The PDK used here is IHP SG13G2 with a modified .lib file: the timing, capacitance and power values were changed, while the .lef, .gds and wire RC files are unchanged. All results below are for the modified .lib, and differ from what the original PDK gives.

$ cat src/rtl/ssd1306_pkg.sv
// Shared opcodes, encodings and reset defaults for the SSD1306 serial-interface model.
package ssd1306_pkg;

  localparam logic [7:0] CMD_SET_MODE    = 8'h20;
  localparam logic [7:0] CMD_SET_COL     = 8'h21;
  localparam logic [7:0] CMD_SET_PAGE    = 8'h22;
  localparam logic [7:0] CMD_CONTRAST    = 8'h81;
  localparam logic [7:0] CMD_CHARGE_PUMP = 8'h8D;
  localparam logic [7:0] CMD_MUX_RATIO   = 8'hA8;
  localparam logic [7:0] CMD_DISP_OFF    = 8'hAE;
  localparam logic [7:0] CMD_DISP_ON     = 8'hAF;
  localparam logic [7:0] CMD_DISP_OFFSET = 8'hD3;
  localparam logic [7:0] CMD_CLK_DIV     = 8'hD5;
  localparam logic [7:0] CMD_PRECHARGE   = 8'hD9;
  localparam logic [7:0] CMD_COM_PINS    = 8'hDA;
  localparam logic [7:0] CMD_VCOMH       = 8'hDB;

  localparam logic [6:0] COL_END_RST  = 7'd127;
  localparam logic [2:0] PAGE_END_RST = 3'd7;
  localparam logic [7:0] CONTRAST_RST = 8'h7F;

  typedef enum logic [1:0] {
    MODE_HORZ = 2'd0,
    MODE_VERT = 2'd1,
    MODE_PAGE = 2'd2
  } addr_mode_e;

  typedef enum logic [1:0] {
    PS_IDLE = 2'd0,
    PS_ARG1 = 2'd1,
    PS_ARG2 = 2'd2
  } parser_state_e;

  function automatic logic is_two_arg_cmd(input logic [7:0] b);
    return (b == CMD_SET_COL) || (b == CMD_SET_PAGE);
  endfunction

  function automatic logic is_one_arg_cmd(input logic [7:0] b);
    case (b)
      CMD_SET_MODE, CMD_CONTRAST, CMD_CHARGE_PUMP, CMD_MUX_RATIO,
      CMD_DISP_OFFSET, CMD_CLK_DIV, CMD_PRECHARGE, CMD_COM_PINS,
      CMD_VCOMH: return 1'b1;
      default:   return 1'b0;
    endcase
  endfunction

endpackage

$ cat src/rtl/ssd1306_spi_sink_rx.sv
// SPI mode-0 byte receiver: synchronises SCK/MOSI/CS_L/DC into i_Clk, detects
// SCK rising edges and presents each completed byte with a one-cycle valid.
module spi_slave_rx
  #(parameter int SYNC_STAGES = 2)
  (
    input  logic       i_Clk,
    input  logic       i_Rst_L,
    input  logic       i_SPI_Clk,
    input  logic       i_SPI_MOSI,
    input  logic       i_CS_L,
    input  logic       i_DC,
    output logic       o_Valid,
    output logic [7:0] o_Byte,
    output logic       o_DC
  );

  logic [SYNC_STAGES-1:0] sck_sync;
  logic [SYNC_STAGES-1:0] mosi_sync;
  logic [SYNC_STAGES-1:0] cs_sync;
  logic [SYNC_STAGES-1:0] dc_sync;
  logic                   sck_prev;
  logic [6:0]             shift_q;
  logic [2:0]             count_q;

  logic sck_s;
  logic mosi_s;
  logic cs_s;
  logic dc_s;
  logic sck_rise;

  assign sck_s    = sck_sync[SYNC_STAGES-1];
  assign mosi_s   = mosi_sync[SYNC_STAGES-1];
  assign cs_s     = cs_sync[SYNC_STAGES-1];
  assign dc_s     = dc_sync[SYNC_STAGES-1];
  assign sck_rise = sck_s & ~sck_prev;

  // NOTE: non-blocking assignments make each sync stage take the previous stage's old value.
  always_ff @(posedge i_Clk or negedge i_Rst_L) begin
    if (!i_Rst_L) begin
      sck_sync  <= '0;
      mosi_sync <= '0;
      cs_sync   <= '1;
      dc_sync   <= '0;
      sck_prev  <= 1'b0;
      shift_q   <= '0;
      count_q   <= '0;
    end else begin
      sck_sync  <= {sck_sync[SYNC_STAGES-2:0],  i_SPI_Clk};
      mosi_sync <= {mosi_sync[SYNC_STAGES-2:0], i_SPI_MOSI};
      cs_sync   <= {cs_sync[SYNC_STAGES-2:0],   i_CS_L};
      dc_sync   <= {dc_sync[SYNC_STAGES-2:0],   i_DC};
      sck_prev  <= sck_s;
      // A deselected link drops any partial byte; the stale shift bits are overwritten later.
      if (cs_s) begin
        count_q <= '0;
      end else if (sck_rise) begin
        shift_q <= {shift_q[5:0], mosi_s};
        count_q <= count_q + 3'd1;
      end
    end
  end

  // Valid is combinational in the 8th-edge cycle so the consumer's registers add the single cycle of latency.
  assign o_Valid = sck_rise & ~cs_s & (count_q == 3'd7);
  assign o_Byte  = {shift_q, mosi_s};
  assign o_DC    = dc_s;

endmodule

$ cat src/rtl/ssd1306_spi_sink.sv
// SSD1306 4-wire serial interface model: decodes command bytes into display and
// addressing state and turns data bytes into auto-incrementing framebuffer writes.
module ssd1306_spi_sink
  import ssd1306_pkg::*;
  #(
    parameter int         SYNC_STAGES = 2,
    parameter logic [1:0] RESET_MODE  = 2'd2
  )
  (
    input  logic       i_Clk,
    input  logic       i_Rst_L,
    input  logic       i_SPI_Clk,
    input  logic       i_SPI_MOSI,
    input  logic       i_CS_L,
    input  logic       i_DC,
    output logic       o_Wr_Enable,
    output logic [9:0] o_Wr_Address,
    output logic [7:0] o_Wr_Data,
    output logic       o_Byte_DV,
    output logic [7:0] o_Byte,
    output logic       o_Display_On,
    output logic [7:0] o_Contrast,
    output logic       o_Frame_Done
  );

  logic       rx_valid;
  logic [7:0] rx_byte;
  logic       rx_dc;

  spi_slave_rx #(.SYNC_STAGES(SYNC_STAGES)) u_rx (
    .i_Clk      (i_Clk),
    .i_Rst_L    (i_Rst_L),
    .i_SPI_Clk  (i_SPI_Clk),
    .i_SPI_MOSI (i_SPI_MOSI),
    .i_CS_L     (i_CS_L),
    .i_DC       (i_DC),
    .o_Valid    (rx_valid),
    .o_Byte     (rx_byte),
    .o_DC       (rx_dc)
  );

  parser_state_e state_q, state_d;
  logic [7:0]    cmd_q, cmd_d;
  logic [6:0]    arg1_q, arg1_d;
  addr_mode_e    mode_q, mode_d;
  logic [6:0]    col_start_q, col_start_d, col_end_q, col_end_d, col_q, col_d;
  logic [2:0]    page_start_q, page_start_d, page_end_q, page_end_d, page_q, page_d;

  logic       wr_en_d, byte_dv_d, disp_on_d, frame_done_d;
  logic [9:0] wr_addr_d;
  logic [7:0] wr_data_d, byte_d, contrast_d;

  // Wrap at the window end, or at the field maximum when the window is inverted.
  logic       col_wrap, page_wrap;
  logic [6:0] col_inc;
  logic [2:0] page_inc;

  assign col_wrap  = (col_q == col_end_q) || (col_q == 7'h7F);
  assign page_wrap = (page_q == page_end_q) || (page_q == 3'h7);
  assign col_inc   = col_wrap  ? col_start_q  : col_q + 7'd1;
  assign page_inc  = page_wrap ? page_start_q : page_q + 3'd1;

  // NOTE: every target is defaulted at the top of the block so no latch is inferred.
  always_comb begin
    state_d      = state_q;
    cmd_d        = cmd_q;
    arg1_d       = arg1_q;
    mode_d       = mode_q;
    col_start_d  = col_start_q;
    col_end_d    = col_end_q;
    col_d        = col_q;
    page_start_d = page_start_q;
    page_end_d   = page_end_q;
    page_d       = page_q;
    disp_on_d    = o_Display_On;
    contrast_d   = o_Contrast;
    byte_dv_d    = 1'b0;
    byte_d       = o_Byte;
    wr_en_d      = 1'b0;
    wr_addr_d    = o_Wr_Address;
    wr_data_d    = o_Wr_Data;
    frame_done_d = 1'b0;

    if (rx_valid) begin
      byte_dv_d = 1'b1;
      byte_d    = rx_byte;
      if (rx_dc) begin
        // Data aborts any half-received command sequence.
        state_d   = PS_IDLE;
        wr_en_d   = 1'b1;
        wr_addr_d = {page_q, col_q};
        wr_data_d = rx_byte;
        unique case (mode_q)
          MODE_HORZ: begin
            col_d        = col_inc;
            if (col_wrap) page_d = page_inc;
            frame_done_d = col_wrap & page_wrap;
          end
          MODE_VERT: begin
            page_d       = page_inc;
            if (page_wrap) col_d = col_inc;
            frame_done_d = col_wrap & page_wrap;
          end
          default: col_d = col_inc;
        endcase
      end else begin
        unique case (state_q)
          PS_IDLE: begin
            cmd_d = rx_byte;
            if (is_two_arg_cmd(rx_byte) || is_one_arg_cmd(rx_byte)) begin
              state_d = PS_ARG1;
            end else if (rx_byte == CMD_DISP_OFF) begin
              disp_on_d = 1'b0;
            end else if (rx_byte == CMD_DISP_ON) begin
              disp_on_d = 1'b1;
            end else if (rx_byte[7:3] == 5'b10110) begin
              page_d = rx_byte[2:0];
            end else if (rx_byte[7:4] == 4'h0) begin
              col_d[3:0] = rx_byte[3:0];
            end else if (rx_byte[7:3] == 5'b00010) begin
              col_d[6:4] = rx_byte[2:0];
            end
          end
          PS_ARG1: begin
            if (is_two_arg_cmd(cmd_q)) begin
              arg1_d  = rx_byte[6:0];
              state_d = PS_ARG2;
            end else begin
              state_d = PS_IDLE;
              if (cmd_q == CMD_SET_MODE && rx_byte[1:0] != 2'd3) begin
                mode_d = addr_mode_e'(rx_byte[1:0]);
              end else if (cmd_q == CMD_CONTRAST) begin
                contrast_d = rx_byte;
              end
            end
          end
          PS_ARG2: begin
            state_d = PS_IDLE;
            if (cmd_q == CMD_SET_COL) begin
              col_start_d = arg1_q;
              col_end_d   = rx_byte[6:0];
              col_d       = arg1_q;
            end else begin
              page_start_d = arg1_q[2:0];
              page_end_d   = rx_byte[2:0];
              page_d       = arg1_q[2:0];
            end
          end
          default: state_d = PS_IDLE;
        endcase
      end
    end
  end

  always_ff @(posedge i_Clk or negedge i_Rst_L) begin
    if (!i_Rst_L) begin
      state_q      <= PS_IDLE;
      cmd_q        <= '0;
      arg1_q       <= '0;
      mode_q       <= addr_mode_e'(RESET_MODE);
      col_start_q  <= '0;
      col_end_q    <= COL_END_RST;
      col_q        <= '0;
      page_start_q <= '0;
      page_end_q   <= PAGE_END_RST;
      page_q       <= '0;
      o_Display_On <= 1'b0;
      o_Contrast   <= CONTRAST_RST;
      o_Byte_DV    <= 1'b0;
      o_Byte       <= '0;
      o_Wr_Enable  <= 1'b0;
      o_Wr_Address <= '0;
      o_Wr_Data    <= '0;
      o_Frame_Done <= 1'b0;
    end else begin
      state_q      <= state_d;
      cmd_q        <= cmd_d;
      arg1_q       <= arg1_d;
      mode_q       <= mode_d;
      col_start_q  <= col_start_d;
      col_end_q    <= col_end_d;
      col_q        <= col_d;
      page_start_q <= page_start_d;
      page_end_q   <= page_end_d;
      page_q       <= page_d;
      o_Display_On <= disp_on_d;
      o_Contrast   <= contrast_d;
      o_Byte_DV    <= byte_dv_d;
      o_Byte       <= byte_d;
      o_Wr_Enable  <= wr_en_d;
      o_Wr_Address <= wr_addr_d;
      o_Wr_Data    <= wr_data_d;
      o_Frame_Done <= frame_done_d;
    end
  end

endmodule
$ cat config.mk
export PLATFORM = ihp-sg13g2
export DESIGN_NAME = ssd1306_spi_sink
export DESIGN_NICKNAME = d
export VERILOG_FILES = /design/src/rtl/ssd1306_pkg.sv /design/src/rtl/ssd1306_spi_sink_rx.sv /design/src/rtl/ssd1306_spi_sink.sv
export SDC_FILE = /design/constraint.sdc
export NUM_CORES = 1
export LEC_CHECK = 0
export BUFFER_PORTS_ARGS = -buffer_cell sg13g2_buf_2
export CAP_MARGIN = 20
export CELL_PAD_IN_SITES_DETAIL_PLACEMENT = 0
export CELL_PAD_IN_SITES_GLOBAL_PLACEMENT = 1
export CORE_ASPECT_RATIO = 1.4
export CORE_MARGIN = 22
export CORE_UTILIZATION = 34
export DETAILED_ROUTE_END_ITERATION = 8
export LIB_FILES = /design/modified/sg13g2_stdcell_typ_1p20V_25C.lib
export PLACE_DENSITY = 0.64
export SLEW_MARGIN = 20
export SYNTH_ARGS = -nofsm -noshare
export SYNTH_HDL_FRONTEND = slang
export SYNTH_SLANG_ARGS = --single-unit
$ cat constraint.sdc
create_clock -name i_Clk -period 1.6 [get_ports i_Clk]
set_input_delay 0.4 -clock i_Clk [delete_from_list [all_inputs] [get_ports i_Clk]]
set_output_delay 0.4 -clock i_Clk [all_outputs]
set_load 0.02 [all_outputs]
$ cat ihp-sg13g2_excerpts/config.mk
# Some lines of ihp-sg13g2/config.mk
# A value set with ?= is a default, which the design's own settings replace.
export DONT_USE_CELLS += \
sg13g2_lgcp_1 \
sg13g2_sighold \
sg13g2_slgcp_1 \
sg13g2_dfrbp_2
export IO_PLACER_V ?= Metal2
export IO_PLACER_H ?= Metal3
export MIN_ROUTING_LAYER    ?= Metal2
export MAX_ROUTING_LAYER    ?= Metal5
$ cat ihp-sg13g2_excerpts/tech.lef
# Some lines of ihp-sg13g2/lef/sg13g2_tech.lef
LAYER Metal1
  TYPE ROUTING ;
  DIRECTION HORIZONTAL ;
  PITCH 0.42 ;
  WIDTH 0.16 ;
END Metal1
LAYER Metal2
  TYPE ROUTING ;
  DIRECTION VERTICAL ;
  PITCH 0.48 ;
  WIDTH 0.20 ;
END Metal2
LAYER Metal3
  TYPE ROUTING ;
  DIRECTION HORIZONTAL ;
  PITCH 0.42 ;
  WIDTH 0.20 ;
END Metal3
LAYER Metal4
  TYPE ROUTING ;
  DIRECTION VERTICAL ;
  PITCH 0.48 ;
  WIDTH 0.20 ;
END Metal4
LAYER Metal5
  TYPE ROUTING ;
  DIRECTION HORIZONTAL ;
  PITCH 0.42 ;
  WIDTH 0.20 ;
END Metal5
# Some lines of ihp-sg13g2/lef/sg13g2_stdcell.lef
SITE CoreSite
  CLASS CORE ;
  SIZE 0.48 BY 3.78 ;
END CoreSite
$ cat ihp-sg13g2_excerpts/setRC.tcl
# Some lines of ihp-sg13g2/setRC.tcl
# Resistance in kohm and capacitance in pF, per um of wire. Final timing uses extracted values instead.
set_layer_rc -layer Metal2 -resistance 2.53519E-03 -capacitance 1.69121E-04
set_layer_rc -layer Metal3 -resistance 1.54329E-03 -capacitance 1.82832E-04
set_layer_rc -layer Metal4 -resistance 6.31424E-04 -capacitance 1.66454E-04
set_layer_rc -layer Metal5 -resistance 6.84051E-04 -capacitance 8.57431E-05
set_wire_rc -signal -resistance 2.07259E-03 -capacitance 1.73072E-04
set_wire_rc -clock -resistance 2.48603E-03 -capacitance 1.44812E-04
$ cat ihp-sg13g2_excerpts/modified/cells.lib
/* Modified .lib (not the original IHP SG13G2 values) */
/* Excerpt of the modified library that the flow read. It holds, for a selection of cell families,
   the type with the most total area after synthesis of run 1. Some cells of the worst setup path
   after synthesis of run 1 are included. Delay tables are given for some arcs of that path, cut to
   the rows and columns near its slews and loads. Where several tables fit an arc's edges, the
   slowest sets its delay; tables that set no delay on this path are left out. Further tables are
   examples, with their first few index points only. Everything else is left out. */
/* /design/modified/sg13g2_stdcell_typ_1p20V_25C.lib (modified) */
library (sg13g2_stdcell_typ_1p20V_25C) {
  delay_model : table_lookup;
  capacitive_load_unit (1,pf);
  leakage_power_unit : "1pW";
  time_unit : "1ns";
  voltage_unit : "1V";
  nom_voltage : 1.2;
  power_lut_template (POWER_7x7ds1) {
    variable_1 : input_transition_time;
    variable_2 : total_output_net_capacitance;
  }
  lu_table_template (TIMING_DELAY_7x7ds1) {
    variable_1 : input_net_transition;
    variable_2 : total_output_net_capacitance;
  }
  power_lut_template (passive_POWER_7x1ds1) {
    variable_1 : input_transition_time;
  }
  cell (sg13g2_a21o_1) {
    area : 12.7008;
    pin (X) {
      direction : "output";
      function : "((A1*A2)+B1)";
      timing () {
        related_pin : "A2";
        timing_sense : positive_unate;
        timing_type : combinational;
        when : "!B1";
        cell_fall (TIMING_DELAY_7x7ds1) {
          index_1 ("0.0186, 0.0966");
          index_2 ("0.001, 0.0234");
          values ( \
            "0.0603318, 0.0990198", \
            "0.0790824, 0.118165" \
          );
        }
      }
    }
    pin (A1) {
      direction : "input";
      capacitance : 0.00380461;
    }
    pin (A2) {
      direction : "input";
      capacitance : 0.00393028;
    }
    pin (B1) {
      direction : "input";
      capacitance : 0.00368428;
    }
  }
  cell (sg13g2_a21oi_1) {
    area : 9.072;
    cell_leakage_power : 167.136;
    pin (Y) {
      direction : "output";
      function : "!((A1*A2)+B1)";
    }
    pin (A1) {
      direction : "input";
      capacitance : 0.00421949;
    }
    pin (A2) {
      direction : "input";
      capacitance : 0.00426929;
    }
    pin (B1) {
      direction : "input";
      capacitance : 0.00402961;
    }
  }
  cell (sg13g2_a22oi_1) {
    area : 10.8486;
    pin (Y) {
      direction : "output";
      function : "!((A1*A2)+(B1*B2))";
      timing () {
        related_pin : "A2";
        timing_sense : negative_unate;
        timing_type : combinational;
        when : "(A1 * B1)";
        cell_fall (TIMING_DELAY_7x7ds1) {
          index_1 ("0.174, 0.3294, 0.6408");
          index_2 ("0.001, 0.0234, 0.039");
          values ( \
            "0.0594655, 0.128006, 0.168188", \
            "0.0770742, 0.160412, 0.205184", \
            "0.101659, 0.211614, 0.265939" \
          );
        }
      }
    }
    pin (A1) {
      direction : "input";
      capacitance : 0.00434505;
    }
    pin (A2) {
      direction : "input";
      capacitance : 0.00433397;
    }
    pin (B1) {
      direction : "input";
      capacitance : 0.00425302;
    }
    pin (B2) {
      direction : "input";
      capacitance : 0.00422155;
    }
  }
  cell (sg13g2_and2_1) {
    area : 9.072;
    cell_leakage_power : 225.68;
    pin (X) {
      direction : "output";
      function : "(A*B)";
      timing () {
        related_pin : "A";
        timing_sense : positive_unate;
        timing_type : combinational;
        cell_rise (TIMING_DELAY_7x7ds1) {
          index_1 ("0.0186, 0.0966");
          index_2 ("0.001, 0.0234, 0.039");
          values ( \
            "0.0338117, 0.0688918, 0.0911804", \
            "0.0502285, 0.085805, 0.108055" \
          );
        }
      }
    }
    pin (A) {
      direction : "input";
      capacitance : 0.00358501;
    }
    pin (B) {
      direction : "input";
      capacitance : 0.00357593;
    }
  }
  cell (sg13g2_buf_1) {
    area : 7.2576;
    cell_leakage_power : 169.888;
    pin (X) {
      direction : "output";
      function : "A";
      timing () {
        related_pin : "A";
        timing_sense : positive_unate;
        timing_type : combinational;
        cell_rise (TIMING_DELAY_7x7ds1) {
          index_1 ("0.0186, 0.0966, 0.174");
          index_2 ("0.001, 0.0234, 0.039");
          values ( \
            "0.0303175, 0.0703421, 0.0969235", \
            "0.0506143, 0.0910291, 0.117654", \
            "0.0633107, 0.104175, 0.130749" \
          );
        }
      }
    }
    pin (A) {
      direction : "input";
      capacitance : 0.00298767;
    }
  }
  cell (sg13g2_dfrbpq_1) {
    area : 48.9888;
    cell_leakage_power : 428.833;
    pin (Q) {
      direction : "output";
      function : "IQ";
      timing () {
        related_pin : "CLK";
        timing_sense : non_unate;
        timing_type : rising_edge;
        cell_fall (TIMING_DELAY_7x7ds1) {
          index_1 ("0.0186, 0.0966, 0.174");
          index_2 ("0.0234, 0.039");
          values ( \
            "0.115015, 0.134052", \
            "0.135769, 0.154882", \
            "0.149659, 0.16875" \
          );
        }
      }
    }
    pin (CLK) {
      direction : "input";
      capacitance : 0.00285277;
      internal_power () {
        rise_power (passive_POWER_7x1ds1) {
          index_1 ("0.0186, 0.0966, 0.174");
          values ( \
            "0.0112677, 0.0108737, 0.0109006" \
          );
        }
      }
    }
    pin (D) {
      direction : "input";
      capacitance : 0.00146221;
    }
    pin (RESET_B) {
      direction : "input";
      capacitance : 0.00523926;
    }
    ff (IQ,IQN) {
      clear : "RESET_B'";
      clocked_on : "CLK";
      next_state : "D";
    }
  }
  cell (sg13g2_inv_1) {
    area : 5.4432;
    cell_leakage_power : 115.926;
    pin (Y) {
      direction : "output";
      function : "!(A)";
      timing () {
        related_pin : "A";
        timing_sense : negative_unate;
        timing_type : combinational;
        cell_rise (TIMING_DELAY_7x7ds1) {
          index_1 ("0.0186, 0.0966, 0.174");
          index_2 ("0.001, 0.0234");
          values ( \
            "0.0156292, 0.0645216", \
            "0.0302734, 0.096808", \
            "0.0375891, 0.122383" \
          );
        }
      }
    }
    pin (A) {
      direction : "input";
      capacitance : 0.00312552;
    }
  }
  cell (sg13g2_mux2_1) {
    area : 18.144;
    cell_leakage_power : 312.851;
    pin (X) {
      direction : "output";
      function : "(!S*A0)+(S*A1)";
      internal_power () {
        related_pin : "S";
        rise_power (POWER_7x7ds1) {
          index_1 ("0.0186, 0.0966");
          index_2 ("0.001, 0.0234");
          values ( \
            "0.00943984, 0.00983566", \
            "0.00934485, 0.0097206" \
          );
        }
      }
    }
    pin (A0) {
      direction : "input";
      capacitance : 0.00325324;
    }
    pin (A1) {
      direction : "input";
      capacitance : 0.00337499;
    }
    pin (S) {
      direction : "input";
      capacitance : 0.00590886;
    }
  }
  cell (sg13g2_mux2_2) {
    area : 19.9584;
    pin (X) {
      direction : "output";
      function : "(!S*A0)+(S*A1)";
      timing () {
        related_pin : "A1";
        timing_sense : positive_unate;
        timing_type : combinational;
        cell_fall (TIMING_DELAY_7x7ds1) {
          index_1 ("0.0186, 0.0966, 0.174");
          index_2 ("0.001, 0.0468");
          values ( \
            "0.0971905, 0.170656", \
            "0.124749, 0.198504", \
            "0.147754, 0.223193" \
          );
        }
      }
    }
    pin (A0) {
      direction : "input";
      capacitance : 0.00324333;
    }
    pin (A1) {
      direction : "input";
      capacitance : 0.00336407;
    }
    pin (S) {
      direction : "input";
      capacitance : 0.00589935;
    }
  }
  cell (sg13g2_nand2_1) {
    area : 7.2576;
    cell_leakage_power : 139.742;
    pin (Y) {
      direction : "output";
      function : "!(A*B)";
      timing () {
        related_pin : "A";
        timing_sense : negative_unate;
        timing_type : combinational;
        cell_rise (TIMING_DELAY_7x7ds1) {
          index_1 ("0.0186, 0.0966, 0.174");
          index_2 ("0.001, 0.0234, 0.039");
          values ( \
            "0.0154482, 0.059065, 0.0884653", \
            "0.0297198, 0.0880688, 0.118518", \
            "0.0368419, 0.111049, 0.145135" \
          );
        }
      }
    }
    pin (A) {
      direction : "input";
      capacitance : 0.00294365;
    }
    pin (B) {
      direction : "input";
      capacitance : 0.00303768;
    }
  }
  cell (sg13g2_nor2_1) {
    area : 7.2576;
    cell_leakage_power : 114.434;
    pin (Y) {
      direction : "output";
      function : "!(A+B)";
    }
    pin (A) {
      direction : "input";
      capacitance : 0.003588;
    }
    pin (B) {
      direction : "input";
      capacitance : 0.00344449;
    }
  }
  cell (sg13g2_nor4_2) {
    area : 21.7728;
    pin (Y) {
      direction : "output";
      function : "!(A+B+C+D)";
      timing () {
        related_pin : "A";
        timing_sense : negative_unate;
        timing_type : combinational;
        cell_rise (TIMING_DELAY_7x7ds1) {
          index_1 ("0.0186, 0.0966");
          index_2 ("0.001, 0.0468");
          values ( \
            "0.107868, 0.374531", \
            "0.13256, 0.399756" \
          );
        }
      }
    }
    pin (A) {
      direction : "input";
      capacitance : 0.00679548;
    }
    pin (B) {
      direction : "input";
      capacitance : 0.00674625;
    }
    pin (C) {
      direction : "input";
      capacitance : 0.00669303;
    }
    pin (D) {
      direction : "input";
      capacitance : 0.00653008;
    }
  }
  cell (sg13g2_o21ai_1) {
    area : 9.072;
    cell_leakage_power : 139.304;
    pin (Y) {
      direction : "output";
      function : "!((A1+A2)*B1)";
      timing () {
        related_pin : "A1";
        timing_sense : negative_unate;
        timing_type : combinational;
        cell_rise (TIMING_DELAY_7x7ds1) {
          index_1 ("0.0186, 0.0966");
          index_2 ("0.001, 0.0234, 0.039");
          values ( \
            "0.0414417, 0.138649, 0.20521", \
            "0.0591159, 0.15874, 0.225477" \
          );
        }
      }
      internal_power () {
        related_pin : "B1";
        rise_power (POWER_7x7ds1) {
          index_1 ("0.0186, 0.0966");
          index_2 ("0.001, 0.0234");
          values ( \
            "0.00110473, 0.00143974", \
            "0.00100468, 0.00128577" \
          );
        }
      }
    }
    pin (A1) {
      direction : "input";
      capacitance : 0.00441673;
    }
    pin (A2) {
      direction : "input";
      capacitance : 0.00437619;
    }
    pin (B1) {
      direction : "input";
      capacitance : 0.00420462;
    }
  }
  cell (sg13g2_or2_1) {
    area : 9.072;
    cell_leakage_power : 176.938;
    pin (X) {
      direction : "output";
      function : "(A+B)";
      timing () {
        related_pin : "A";
        timing_sense : positive_unate;
        timing_type : combinational;
        cell_rise (TIMING_DELAY_7x7ds1) {
          index_1 ("0.0186, 0.0966");
          index_2 ("0.001, 0.0234, 0.039");
          values ( \
            "0.032129, 0.0697344, 0.0944912", \
            "0.0533123, 0.091216, 0.116003" \
          );
        }
      }
    }
    pin (A) {
      direction : "input";
      capacitance : 0.003555;
    }
    pin (B) {
      direction : "input";
      capacitance : 0.00330785;
    }
  }
  cell (sg13g2_xnor2_1) {
    area : 14.5152;
    cell_leakage_power : 278.517;
    pin (Y) {
      direction : "output";
      function : "!(A^B)";
      timing () {
        related_pin : "B";
        timing_sense : positive_unate;
        timing_type : combinational;
        when : "A";
        cell_fall (TIMING_DELAY_7x7ds1) {
          index_1 ("0.0186, 0.0966");
          index_2 ("0.001, 0.0234");
          values ( \
            "0.0489191, 0.110969", \
            "0.0706914, 0.134382" \
          );
        }
      }
    }
    pin (A) {
      direction : "input";
      capacitance : 0.00584666;
    }
    pin (B) {
      direction : "input";
      capacitance : 0.00529184;
    }
  }
}
# results with the modified .lib
Word level (Yosys, flattened, before mapping) --
Cells that the tools add are included.
Cells by class: add/subtract/negate cells 3, multiply operators 0, divide/modulo/power cells 0, magnitude comparators 0, equal/unequal tests 42, shift-type cells 0, muxes and demuxes 41, bitwise gates (word level) 11, reduce and logical (&&, ||, !) cells 27
Operators with widths (number):
- $eq A8 B8 Y1 const B | 11
- $mux W7 | 9
- $eq A8 B6 Y1 const B | 6
- $mux W3 | 12
- $ne A3 B2 Y1 const B | 11
- $reduce_and A9 Y1 | 2
- $pmux W7 S2 | 1
- $mux W1 | 12
- $pmux W3 S2 | 2
- $reduce_and A4 Y1 | 3
- $reduce_and A10 Y1 | 1
- $reduce_and A5 Y1 | 2
- $ne A3 B3 Y1 const B | 3
- $reduce_or A9 Y1 | 1
- $add A7 B1 Y7 const B | 1
- $eq A7 B7 Y1 | 1
- $eq A7 B7 Y1 const B | 1
- $not A1 Y1 | 7
- $add A3 B1 Y3 const B | 2
- $eq A3 B3 Y1 const B | 2
- $mux W2 | 3
- $reduce_and A2 Y1 | 3
- $reduce_and A6 Y1 | 1
- $eq A5 B2 Y1 const B | 1
- other kinds (16) | 26
Word-level totals: bits in registers 106, latch bits 0, RAM bits 0, ROM bits 0, output and inout port bits 38, memories kept 0

Depth between registers and ports, before layout --
Gate-level depths: netlist of run 1.
depth after elaboration 10, mapped depth 9, mapped depth without buffers 6

Hierarchy --
From an unflattened synthesis of run 1, not the netlist that was laid out.
Second synthesis, totals: cell total of the unflattened synthesis 469, area, all modules 9044.5 µm²
By module, submodules not included:
- ssd1306_spi_sink | instances 1, cells each 428, area each 7828.8 µm², seq. area each 4262.0 µm²
- spi_slave_rx | instances 1, cells each 41, area each 1215.6 µm², seq. area each 930.8 µm²

Worst setup path after synthesis of run 1 --
Ideal clock, no wire load.
kind register to register, start register col_q[1], end register col_q[1], setup time 0.067 ns, data arrival time 0.925 ns, setup slack 0.608 ns, stages on the path, launching flop included 7, buffers on the path 0, cell sequence dfrbpq_1 xnor2_1 nor4_2 a22oi_1 mux2_2 a21o_1 mux2_2
On the way: cells in the longest elaborated chain, start to end 6, elaborated cells between the ends (all ways) 8, those cells by class 1 x add/sub; 2 x eq/ne; 4 x mux; 1 x reduce/logical
Ends and longest elaborated chain:
- start, declared | RTL line ssd1306_spi_sink.sv:46 | logic [6:0] col_start_q, col_start_d, col_end_q, col_end_d, col_q, col_d;
- start signal, assigned | RTL line ssd1306_spi_sink.sv:182 | col_q <= col_d;
- branches (longest 2 deep; another with $add A7 B1 Y7)
- $mux W7 (*) | RTL line ssd1306_spi_sink.sv:60 | assign col_inc = col_wrap ? col_start_q : col_q + 7'd1;
- $mux W7 | RTL line ssd1306_spi_sink.sv:101 | if (page_wrap) col_d = col_inc;
- $mux W7 (*) | RTL line ssd1306_spi_sink.sv:93 | unique case (mode_q)
- $mux W7 (*) | RTL line ssd1306_spi_sink.sv:87 | if (rx_dc) begin
Every way passes the cells marked *. The select of a mux whose other input is x is not followed. A chain may end at the register's enable or synchronous reset.

Worst setup path in the final report of run 1 --
Ends and elaborated chain as after synthesis.

Use of the excerpt's cells after synthesis of run 1 --
Instances and area:
- dfrbpq_1 | number 106, area of all instances 5192.8 µm²
- mux2_1 | number 65, area of all instances 1179.4 µm²
- o21ai_1 | number 41, area of all instances 372.0 µm²
- nand2_1 | number 43, area of all instances 312.1 µm²
- buf_1 | number 26, area of all instances 188.7 µm²
- xnor2_1 | number 13, area of all instances 188.7 µm²
- nor2_1 | number 19, area of all instances 137.9 µm²
- a21oi_1 | number 15, area of all instances 136.1 µm²
- inv_1 | number 21, area of all instances 114.3 µm²
- and2_1 | number 10, area of all instances 90.7 µm²
- a21o_1 | number 7, area of all instances 88.9 µm²
- or2_1 | number 7, area of all instances 63.5 µm²
- mux2_2 | number 3, area of all instances 59.9 µm²
- a22oi_1 | number 3, area of all instances 32.5 µm²
- nor4_2 | number 1, area of all instances 21.8 µm²
- other types (20) | number 79, area of all instances 883.6 µm²
- all cells | number 459, area of all instances 9062.8 µm²

Slew, load and delay along the worst setup path after synthesis of run 1 --
Ideal clock, no wire load.
Launch: kind register to register, clock arrival at the launching flip-flop 0.0000 ns
Arc by arc:
- dfrbpq_1 | timing arc CLK->Q, transitions rise->fall, input transition 0.0000 ns, load 0.0264 pF, arc delay 0.1137 ns
- xnor2_1 | timing arc B->Y, transitions fall->fall, input transition 0.0482 ns, load 0.0069 pF, arc delay 0.0736 ns
- nor4_2 | timing arc A->Y, transitions fall->rise, input transition 0.0418 ns, load 0.0282 pF, arc delay 0.2736 ns
- a22oi_1 | timing arc A2->Y, transitions rise->fall, input transition 0.2845 ns, load 0.0253 pF, arc delay 0.1564 ns
- mux2_2 | timing arc S->X, transitions fall->fall, input transition 0.1177 ns, load 0.0039 pF, arc delay 0.1430 ns
- a21o_1 | timing arc A2->X, transitions fall->fall, input transition 0.0316 ns, load 0.0033 pF, arc delay 0.0675 ns
- mux2_2 | timing arc A1->X, transitions fall->fall, input transition 0.0171 ns, load 0.0015 pF, arc delay 0.0974 ns
At the end point: data arrival time 0.9253 ns, data required time 1.5335 ns, setup slack 0.6082 ns

# results with the modified .lib
==> key figures, run 1 <==
Timing
  – Final setup vio count: 0
  – Final Hold Vio Count: 0
  – RSZ-0062 raised after global routing: no
  – Worst-margin pin slew: approximately 0.37 ns
  – Setup tns final: 0 ns
  – Slew headroom: approximately 85%
  – Clock Skew: ~0.006 ns
  – Fmax: 860 MHz
  – Final worst path period share: 72.7%
  – Min cycle time layout: about 1.2 ns
  – Max-fanout violation count: 1
  – Fin. max-slew vios: 0

Synthesis
  – Yosys reg bits: approximately 110
  – Synthesized area: 9060 sq um
  – Post-Syn Nets: about 470
  – Synth top area share: between 50% and 60%
  – Post-synthesis average cell area: roughly 20 sq um
  – Library cells used by synthesis: 35
  – Post-synthesis mux area share: 13.7%
  – Largest family of logic cells by synthesized area: simple AND/OR/NAND/NOR gates
  – XOR/XNOR Fraction of Synth Area: under 10%
  – Post-Syn Instances: around 460
  – Post-synthesis sequential area ratio: between 50% and 60%
  – Post-synth top area cell: dfrbpq_1
  – Fraction of the mapped netlist area in compound gates: under 10%
  – Top_reg_cell synth: dfrbpq_1
  – Simple-gate share of the synthesized area: approximately 14%
  – Yosys warning total: 1
  – Synth top area cells: dfrbpq_1 (57%), mux2_1 (13%), o21ai_1 (4.1%), nand2_1 (3.4%), buf_1 (2.1%)

Setup path
  – Worst Setup End Kind: flop
  – Max FO, Critical Path: 7
  – Cell repeated most along the worst path: mux2_2
  – Crit path kind: reg2reg
  – Element type at the critical path start: flop
  – Slowest library cell on the worst path: nor4_2
  – Max incr delay on CP: about 0.34 ns
  – CP Data Arrival Time: 1.29 ns
  – CP Data Required Time: about 1.7 ns
  – CP cell instances: xnor2_1 > nor4_2 > a22oi_1 > mux2_2 > a21o_1 > mux2_2

Floorplan
  – Top Ports: 44
  – Chip Width: approximately 180 um
  – Core area: 26000 sq um
  – Cell row count: 50
  – Initial Utilization: around a third
  – DIE AREA: between 40000 and 50000 sq um
  – Die Y: 237 um
  – Well-Tap Cells: 0

Layout
  – Layout Cells excl Fill: 540
  – Final net count: 542
  – Area grow syn2layout: 14.0%
  – Share of cells above drive strength 1: around 14%
  – # diodes: 0

Routing
  – Drt drc: 0
  – Post-DR wirelength/cell: between 30 and 40 um
  – DRT antenna net count: 0
  – Drt initial violations: around 150
  – Via-per-instance ratio: between 6 and 7
  – Final wirelength: ~16000 um
  – Drt first pass iters: 4
  – Via count: between 3k and 4k

Place
  – Post-DP HPWL: between 10000 and 15000 um
  – Placer Congestion: about 0.5
  – # port buffers: 43
  – Cells after DPL: approximately 520

Clock tree
  – Post-cts sizing count: 0
  – H-tree depth: 4
  – CTS tree: done
  – Clock transition at the registers of the reported paths: 0.02 ns
  – Hold Buf Count CTS: 0
  – Sink Count: ~110
  – Worst-Skew Late Latency: approximately 0.2 ns
  – CTS Buf Count: 17
  – # Post-CTS Setup Buffers: 0
  – Clk buf depth: 2
  – Root buffer cell: buf_8

Min path
  – Hold Crit Class: reg2reg

Power
  – Net Sw Power: approximately 1.2 mW
  – Worst vdd ir: between 8 and 9 mV
  – Combinational share of power: between 5 and 6%
  – Sw Ratio: between 10% and 20%
  – P_int: between 4 and 5 mW
  – Power Dens Cells: 599 nW/um^2
  – Sequential power share: about three fifths
  – Lkg Pwr: 1700 nW
  – Clk network pwr share: 32.3%

Run status
  – Failing checks: max-fanout violations
  – Status: complete, but fails checks

Global route
  – First-pass GRT wire length: between 20000 and 30000 um
  – Vias in the first global route: between 3k and 4k
  – Total GRT Usage: under 10%
  – Largest net degree at the start of global routing: 17
  – Initial antenna violation count: 0
  – GRT overflow: 0

Flow run
  – MaxCap Viol Count: 0
==> power by group through the flow <==
| stage | Sequential, mW | Clock [mW] | Combinational [mW] |
|---|---|---|---|
| 6_report | 3.83 | 2.00 | 0.360 |
| 5_1_grt | 3.84 | 2.13 | 0.403 |
| 4_1_cts | 3.83 | 2.04 | 0.364 |
| 3_5_place_dp | 3.85 | 0 | 0.362 |
| 3_3_place_gp | 3.84 | 0 | 0.360 |
| 2_1_floorplan | 3.79 | 0 | 0.241 |
==> registers in the layout (all words and copies together) (netlist names), 2 cells and up <==
signal / count
page_end_q: 3
u_rx.mosi_sync: 2
arg1_q: 7
o_Contrast: 8
cmd_q: 8
u_rx.count_q: 3
o_Wr_Data: 8
col_start_q: 7
u_rx.dc_sync: 2
u_rx.shift_q: 7
u_rx.cs_sync: 2
mode_q: 2
page_q: 3
page_start_q: 3
u_rx.sck_sync: 2
col_q: 7
o_Byte: 8
col_end_q: 7
state_q: 2
o_Wr_Address: 10
==> layout by cell type, fill, tap and decap left out, types with 8 or more instances in the layout <==
cell / instances
a21oi_1: 15
a221oi_1: 9
and2_1: 10
buf_1: 49
buf_16: 16
buf_2: 47
dfrbpq_1: 106
inv_1: 21
mux2_1: 65
nand2_1: 43
nand2b_1: 8
nand4_1: 9
nor2_1: 19
nor2b_1: 15
o21ai_1: 41
xnor2_1: 13
==> path summary, 6_finish.rpt <==
path | from | to | slack, ns | cells past startpoint
max | col_q[1] | col_q[1] | 0.44 | 6
min | u_rx.cs_sync[0] | u_rx.cs_sync[1] | 0.10 | 0
max reg2reg | col_q[1] | col_q[1] | 0.44 | 6
min reg2reg | u_rx.cs_sync[0] | u_rx.cs_sync[1] | 0.10 | 0
max in group asynchronous | i_Rst_L | cmd_q[4] | 0.90 | 4
min in group asynchronous | i_Rst_L | u_rx.shift_q[4] | 0.33 | 1
==> kinds of logic (layout without fill, tap and decap cells) <==
| kind of cell | Yosys count | in the layout |
|---|---|---|
| AND/OR/NAND/NOR | 139 | 139 |
| flip-flops | 106 | 106 |
| AO/OA/AOI/OAI | 75 | 75 |
| multiplexers | 68 | 68 |
| buffers and inverters | 55 | 136 |
| XOR/XNOR | 16 | 16 |
==> per-stage QoR <==
step / hold WS (ns) / area, sq um / worst slack, ns / utilization, % / power, mW
finish: 0.104 / 10300 / 0.437 / 39.7 / 6.19
detailed placement: 0.102 / 9540 / 0.430 / 36.6 / 4.21
CTS: 0.105 / 10300 / 0.435 / 39.7 / 6.24
global route: 0.109 / 10300 / 0.334 / 39.7 / 6.37
global placement: 0.101 / 9540 / 0.461 / 36.6 / 4.20
floorplan: 0.0998 / 9060 / 0.608 / - / 4.03
==> layout make-up <==
cell class	instances	area (sq um)
fillers	1619	15700
inverters	23	129
flip-flops and latches	106	5190
multi-input cells	298	3480
repair buffers	90	738
clock buffers	23	793
==> synthesized netlist by cell type (4+ instances only) <==
master    number
dfrbpq_1     106
inv_1         21
nor4_1         5
xnor2_1       13
nand3_1        5
buf_1         26
o21ai_1       41
nand2b_1       8
nor3_1         4
nand2_1       43
nor2b_1       15
a21o_1         7
mux2_1        65
nor2_1        19
a221oi_1       9
or2_1          7
and2_1        10
a21oi_1       15
nand4_1        9
==> per-layer routing <==
metal / share of wire, % / up-vias / track usage (%) / wire length, um
Metal1: - / 1819 / - / -
Metal2: 56 / 1638 / 14.6 / 9080
Metal3: 42 / 90 / 7.77 / 6830
Metal4: 2.6 / 2 / 0 / 428
Metal5: 0.061 / - / 0 / 10
==> worst max-delay path, delay by kind of cell (launching register included) <==
family / cells / cell delay [ns]
xor+xnor: 1 / 0.08
compound gates: 2 / 0.27
simple gates: 1 / 0.34
flops: 1 / 0.14
mux: 2 / 0.25
(Power assumes the default switching activity.)
==> inputs of run 2 (changes only) <==
Settings changed: ABC_AREA set to 1, PLACE_DENSITY 0.64 to 0.67.
Clock period 1.6 ns to 1 ns, I/O delays scaled along.
# results with the modified .lib
==> run 2 against run 1 <==
The flow still finishes with violations (max-fanout violations). Worst setup slack got worse by 0.28 ns. Total power rose by 57%. Die area fell by 0.32%. Critical path type unchanged. Critical endpoint is now page_end_q[2].
==> key figures, run 2 <==
Clock tree
  – CTS tree: done
  – Clock transition at the registers of the reported paths: 0.02 ns (about the same)
  – Clk buf depth: 2 (unchanged)
  – CTS Buf Count: 17 (unchanged)
  – H-tree depth: 4 (unchanged)
  – Post-cts sizing count: 0 (unchanged)
  – Hold Buf Count CTS: 0 (unchanged)
  – Worst-Skew Late Latency: 0.20 ns (about the same)
  – # Post-CTS Setup Buffers: 0 (unchanged)
  – Sink Count: 106 (unchanged)
  – Root buffer cell: buf_8

Layout
  – Share of cells above drive strength 1: 14.4% (+0.67 points)
  – Commonest non-fill, non-tap cells in the layout: nand2_1 (139), dfrbpq_1 (106), o21ai_1 (83)
  – Largest Register: o_Wr_Address
  – Area grow syn2layout: 14.7%
  – Final net count: 642 (+18%)
  – Post-route cell area: 10400 sq um (+0.21%)
  – # diodes: 0 (unchanged)
  – Multi-input gate area: 3180 sq um (-8.7%)
  – Commonest non-fill, non-tap cell in the layout: nand2_1
  – Max FFs per register: 10 (unchanged)
  – FF+latch area: 5190 sq um (unchanged)
  – Fill cells: 1644 (+1.5%)

Global route
  – Total GRT Usage: 5.65% (+0.29 points)
  – Metal4 GRT Util: 0% (unchanged)
  – Grt Metal2 use: 15.8% (+1.2 points)
  – Largest net degree at the start of global routing: 17 (unchanged)
  – Vias in the first global route: 3994 (+9.1%)
  – GRT overflow: 0 (unchanged)
  – Metal3 usage in global routing: 7.86% (+0.087 points)
  – First-pass GRT wire length: 26900 um (+4.5%)
  – GRT busiest layer: Metal2
  – Initial antenna violation count: 0 (unchanged)

Place
  – DP Worst Slack: 0.147 ns (-0.283 ns)
  – Placed Area: 9560 sq um (+0.23%)
  – Post-DP HPWL: 13700 um (+8.6%)
  – Placer Congestion: 0.503 (+1.5%)
  – # port buffers: 43 (unchanged)

Floorplan
  – Die Y: 237 um (-0.16%)
  – Chip Width: 182 um (-0.15%)
  – Top Ports: 44 (unchanged)
  – DIE AREA: 43000 sq um (-0.32%)
  – Initial Utilization: 34.8% (about the same)
  – Core area: 25900 sq um (-0.35%)
  – Cell row count: 50 (unchanged)
  – Well-Tap Cells: 0 (unchanged)

Routing
  – Via count: 3816 (+7.5%)
  – DRT antenna net count: 0 (unchanged)
  – Final wirelength: 17400 um (+6.4%)
  – Post-DR wirelength/cell: 27.2 um (-10%)
  – Drt drc: 0 (unchanged)
  – Drt first pass iters: 4 (unchanged)
  – Via-per-instance ratio: 5.96 (-9.3%)
  – Drt initial violations: 157 (+8.3%)

Synthesis
  – Largest family of logic cells by synthesized area: simple AND/OR/NAND/NOR gates
  – Commonest cells post-synth: nand2_1 (139), dfrbpq_1 (106), o21ai_1 (83), inv_1 (40), nand3_1 (34)
  – Post-synthesis average cell area: 16.7 sq um (-15%)
  – Synthesized area: 9030 sq um (-0.40%)
  – Simple-gate share of the synthesized area: 21.1% (+7.3 points)
  – Top_reg_cell synth: dfrbpq_1
  – Top-count cell post-synth: nand2_1
  – Post-Syn Instances: 539 (+17%)
  – Post-synthesis sequential area ratio: 57.5% (+0.23 points)
  – Fraction of the mapped netlist area in compound gates: 10.1% (+1.7 points)
  – Yosys reg bits: 106 (unchanged)
  – Synth top area share: 57.5% (+0.23 points)
  – Post-synthesis mux area share: 1.81% (-12 points)
  – Library cells used by synthesis: 29 (-17%)
  – XOR/XNOR Fraction of Synth Area: 2.25% (-0.31 points)
  – Post-synth top area cell: dfrbpq_1
  – Post-Syn Nets: 545 (+17%)
  – Yosys warning total: 1 (unchanged)
  – Synth top area cells: dfrbpq_1 (58%), nand2_1 (11%), o21ai_1 (8.3%), nand3_1 (3.4%), inv_1 (2.4%)

Setup path
  – Element type at the critical path start: flop
  – CP Data Required Time: 1.12 ns (-0.61 ns)
  – Worst Setup End Kind: flop
  – CP Data Arrival Time: 0.97 ns (-0.32 ns)
  – Crit path kind: reg2reg
  – Max FO, Critical Path: 6 (-1)

Run status
  – Failing checks: max-fanout violations
  – Status: complete, but fails checks

Power
  – Worst vdd ir: 18.5 mV (+130%)
  – Lkg Pwr: 1690 nW (-0.88%)
  – Sequential power share: 62.3% (+0.5 points)
  – Combinational share of power: 4.6% (-1.2 points)
  – Power Dens Cells: 936 nW/um^2 (+56%)
  – Sw Ratio: 18.5% (-0.71 points)
  – P_int: 7.90 mW (+58%)
  – Clk network pwr share: 33.0% (+0.7 points)
  – Net Sw Power: 1.79 mW (+51%)

Timing
  – Setup slack after layout: 0.157 ns (-0.281 ns)
  – Worst hold margin: 0.103 ns (-0.00145 ns)
  – Max-fanout violation count: 1 (unchanged)
  – Worst-margin pin slew: 0.194 ns (-0.176 ns)
  – Min cycle time layout: 0.843 ns (-0.319 ns)
  – Final Hold Vio Count: 0 (unchanged)
  – Final setup vio count: 0 (unchanged)
  – Final worst path period share: 84.3% (+12 points)
  – Fin. max-slew vios: 0 (unchanged)
  – Slew headroom: 92.3% (+7.0 points)
  – Clock Skew: 0.00449 ns (-0.00152 ns)
  – Setup tns final: 0 ns (unchanged)
  – RSZ-0062 raised after global routing: no
  – Fmax: 1190 MHz (+38%)

Min path
  – Hold Crit Class: reg2reg

Flow run
  – MaxCap Viol Count: 0 (unchanged)
-- run 2: critical path, cell delays in order (launching register included) --
cell      delay, ns
dfrbpq_1       0.10
inv_2          0.03
nor3_2         0.13
nand2_2        0.10
inv_4          0.05
nand3_1        0.15
buf_2          0.09
nand2_1        0.05
o21ai_1        0.07
-- run 2: cell families after synthesis --
family                 Yosys count
XOR/XNOR                        14
multiplexers                     9
buffers and inverters           79
AND/OR/NAND/NOR                231
flip-flops                     106
AO/OA/AOI/OAI                  100
-- run 2: layout make-up --
type                       instances  area share, %
timing repair buffer             107           8.64
clock buffer                      23           7.66
inverter                          50           2.87
multi-input combinational        354           30.7
sequential                       106           50.1
-- run 2: final timing paths --
check	cells past startpoint	slack [ns]	from	endpoint
setup reg to reg	8	0.16	u_rx.sck_sync[1]	page_end_q[2]
min in group asynchronous	2	0.26	i_Rst_L	state_q[0]
setup / recovery	8	0.16	u_rx.sck_sync[1]	page_end_q[2]
max in group asynchronous	3	0.52	i_Rst_L	o_Wr_Data[7]
hold reg to reg	0	0.10	u_rx.mosi_sync[0]	u_rx.mosi_sync[1]
hold / removal	0	0.10	u_rx.mosi_sync[0]	u_rx.mosi_sync[1]
-- run 2: per-layer routing --
| metal | up-vias | routed length, um |
|---|---|---|
| Metal2 | 1731 | 10100 |
| Metal3 | 49 | 6870 |
| Metal5 | - | 0 |
| Metal4 | 0 | 433 |
| Metal1 | 2036 | - |
-- run 2: metrics by stage --
step / instances / util, % / power [mW]
floorplan: 539 / - / 6.33
CTS: 640 / 39.9 / 9.77
global placement: 617 / 36.9 / 6.53
finish: 640 / 39.9 / 9.69
global route: 640 / 39.9 / 9.98
detailed placement: 617 / 36.9 / 6.53
-- run 2: power groups by stage --
stage               clock (mW)  combinational (mW)  sequential, mW
global placement             0               0.457            6.07
finish                    3.20               0.448            6.04
global route              3.42               0.510            6.05
floorplan                    0               0.298            6.03
CTS                       3.27               0.460            6.04
detailed placement           0               0.458            6.07
==> inputs of run 3 (changes only) <==
Settings changed: ABC_AREA 1 to 0, PLACE_DENSITY 0.67 to 0.64.
Clock period 1 ns to 0.8 ns, I/O delays scaled along.
# results with the modified .lib
==> run 3 against run 2 <==
The flow finishes with violations (max-fanout violations, negative setup slack). Global-route usage rose by 0.22 points. Final cell count increased by 1.7%. Non-clock buffer count grew 94. Cell area increased by 13%. Clock power grew 25%. Sequential power up 26%. Critical path depth increased by 1. Sequential cell count is the same. Core utilization rose by 5.1 points. Register-to-register slack lost 0.23 ns. Total power rose by 29%. Critical path type unchanged.
==> key figures, run 3 (synthesis results as in run 1) <==
Floorplan
  – DIE AREA: 43200 sq um (+0.32%)
  – Well-Tap Cells: 0 (unchanged)
  – Chip Width: 182 um (+0.15%)
  – Cell row count: 50 (unchanged)
  – Die Y: 237 um (+0.16%)
  – Initial Utilization: 34.8% (about the same)
  – Top Ports: 44 (unchanged)
  – Core area: 26000 sq um (+0.35%)

Setup path
  – CP cell instances: nand3b_1 > buf_4 > nor4_2 > buf_2 > nand4_1 > nand2b_2 > buf_8 > buf_8 > mux2_1
  – Worst Setup End Kind: flop
  – Element type at the critical path start: flop
  – Kind of cell adding the most delay to the critical path: simple AND/OR/NAND/NOR gates
  – CP Data Required Time: 0.94 ns (-0.18 ns)
  – Slowest library cell on the worst path: nand2b_2
  – Worst Path Buf+Inv: 4 (+1)
  – Crit path kind: reg2reg
  – Max incr delay on CP: 0.11 ns (-0.04 ns)
  – Cell repeated most along the worst path: buf_8
  – Max FO, Critical Path: 5 (-1)
  – Reg-to-reg slack, setup: -0.07 ns (-0.23 ns)
  – CP Data Arrival Time: 1.01 ns (+0.04 ns)

Global route
  – GRT overflow: 0 (unchanged)
  – Largest net degree at the start of global routing: 17 (unchanged)
  – First-pass GRT wire length: 28100 um (+4.5%)
  – Initial antenna violation count: 0 (unchanged)
  – Total GRT Usage: 5.88% (+0.22 points)
  – Vias in the first global route: 4030 (+0.90%)

Timing
  – Min cycle time layout: 0.874 ns (+0.0307 ns)
  – Fmax: 1140 MHz (-3.5%)
  – Worst-margin pin slew: 0.188 ns (-0.00617 ns)
  – Fin. max-slew vios: 0 (unchanged)
  – Worst hold margin: 0.0509 ns (-0.0517 ns)
  – Max-fanout violation count: 1 (unchanged)
  – Setup slack after layout: -0.0740 ns (-0.231 ns)
  – Final setup vio count: 41 (+41)
  – Clock Skew: 0.0173 ns (+0.0128 ns)
  – RSZ-0062 raised after global routing: yes
  – Final worst path period share: 109% (+25 points)
  – Slew headroom: 92.5% (+0.25 points)
  – Final Hold Vio Count: 0 (unchanged)

Routing
  – WL Metal2: 10700 um (+6.5%)
  – Drt initial violations: 201 (+28%)
  – Drt drc: 0 (unchanged)
  – WL Metal3: 7140 um (+4.0%)
  – Metal4 Wirelength: 806 um (+86%)
  – Drt first pass iters: 4 (unchanged)
  – Final wirelength: 18700 um (+7.5%)
  – Via-per-instance ratio: 6.08 (+1.9%)
  – DRT antenna net count: 0 (unchanged)
  – Via count: 3957 (+3.7%)
  – Post-DR wirelength/cell: 28.7 um (+5.7%)

Layout
  – Area grow syn2layout: 29.4%
  – Largest Register: o_Wr_Address
  – Commonest non-fill, non-tap cell in the layout: buf_1
  – # diodes: 0 (unchanged)
  – Final net count: 653 (+1.7%)
  – Commonest non-fill, non-tap cells in the layout: buf_1 (108), dfrbpq_1 (100), buf_2 (70)
  – Share of cells above drive strength 1: 23.7% (+9.3 points)
  – Layout Cells excl Fill: 651 (+1.7%)
  – Max FFs per register: 10 (unchanged)

Min path
  – Hold Crit Class: in2reg

Clock tree
  – Hold Buf Count CTS: 0 (unchanged)
  – Sink Count: 106 (unchanged)
  – Clk buf depth: 2 (unchanged)
  – CTS tree: done
  – H-tree depth: 4 (unchanged)
  – Clock transition at the registers of the reported paths: 0.02 ns (about the same)
  – Root buffer cell: buf_8
  – Worst-Skew Late Latency: 0.20 ns (about the same)
  – CTS Buf Count: 17 (unchanged)

Place
  – Cells after DPL: 610 (-1.1%)
  – Post-DP HPWL: 14400 um (+4.9%)
  – Placer Congestion: 0.495 (-1.5%)
  – # port buffers: 43 (unchanged)

Power
  – Power Dens Cells: 1060 nW/um^2 (+14%)
  – Lkg Pwr: 1590 nW (-5.9%)
  – Power, Total: 12.5 mW (+29%)
  – Worst vdd ir: 22.5 mV (+21%)

Run status
  – Failing checks: max-fanout violations, negative setup slack
  – Status: complete, but fails checks

Flow run
  – MaxCap Viol Count: 0 (unchanged)
-- run 3: timing repair --
item,in CTS,in global routing
cloned,0,0
pin swaps,8,10
setup endpoints to repair,58,79
setup buffers,4,15
resized for setup,19,41
-- run 3: cell type report --
class / count / area, sq um
fillers: 1542 / 14300
flip-flops and latches: 106 / 5200
multi-input cells: 298 / 3580
repair buffers: 201 / 2020
clock buffers: 23 / 793
inverters: 23 / 129
-- run 3: path summary, 6_finish.rpt --
path | endpoint | start | depth (start not counted)
min in group asynchronous | col_q[4] | i_Rst_L | 1
min reg2reg | u_rx.sck_sync[1] | u_rx.sck_sync[0] | 0
min | u_rx.dc_sync[0] | i_DC | 1
max in group asynchronous | arg1_q[4] | i_Rst_L | 3
max | arg1_q[5] | u_rx.sck_prev | 9
max reg2reg | arg1_q[5] | u_rx.sck_prev | 9
-- run 3: through the flow --
stage                     setup WS (ns)  TNS (ns)  utilization, %  area [sq um]
after CTS                       -0.0373    -0.631            43.6         11400
after floorplan                  -0.177    -0.794               -          9080
after global placement          -0.0303    -0.462            40.1         10400
after detailed placement        -0.0624     -1.13            40.1         10400
after global routing             -0.136     -4.95            45.0         11700
final                           -0.0740     -1.11            45.0         11700
-- run 3: layer usage --
layer   vias to the layer above  part of all wire [%]  track usage (%)
Metal1                     2057                     -                -
Metal2                     1784                    57             16.1
Metal3                      114                    38             8.06
Metal4                        2                   4.3            0.469
Metal5                        -                 0.011                0
-- run 3: where the power goes --
| group | total (mW) | switching, mW | internal, mW |
|---|---|---|---|
| clock | 4.01 | 1.71 | 2.29 |
| combinational | 0.851 | 0.591 | 0.260 |
| sequential | 7.62 | 0.115 | 7.51 |
| total | 12.5 | 2.42 | 10.1 |
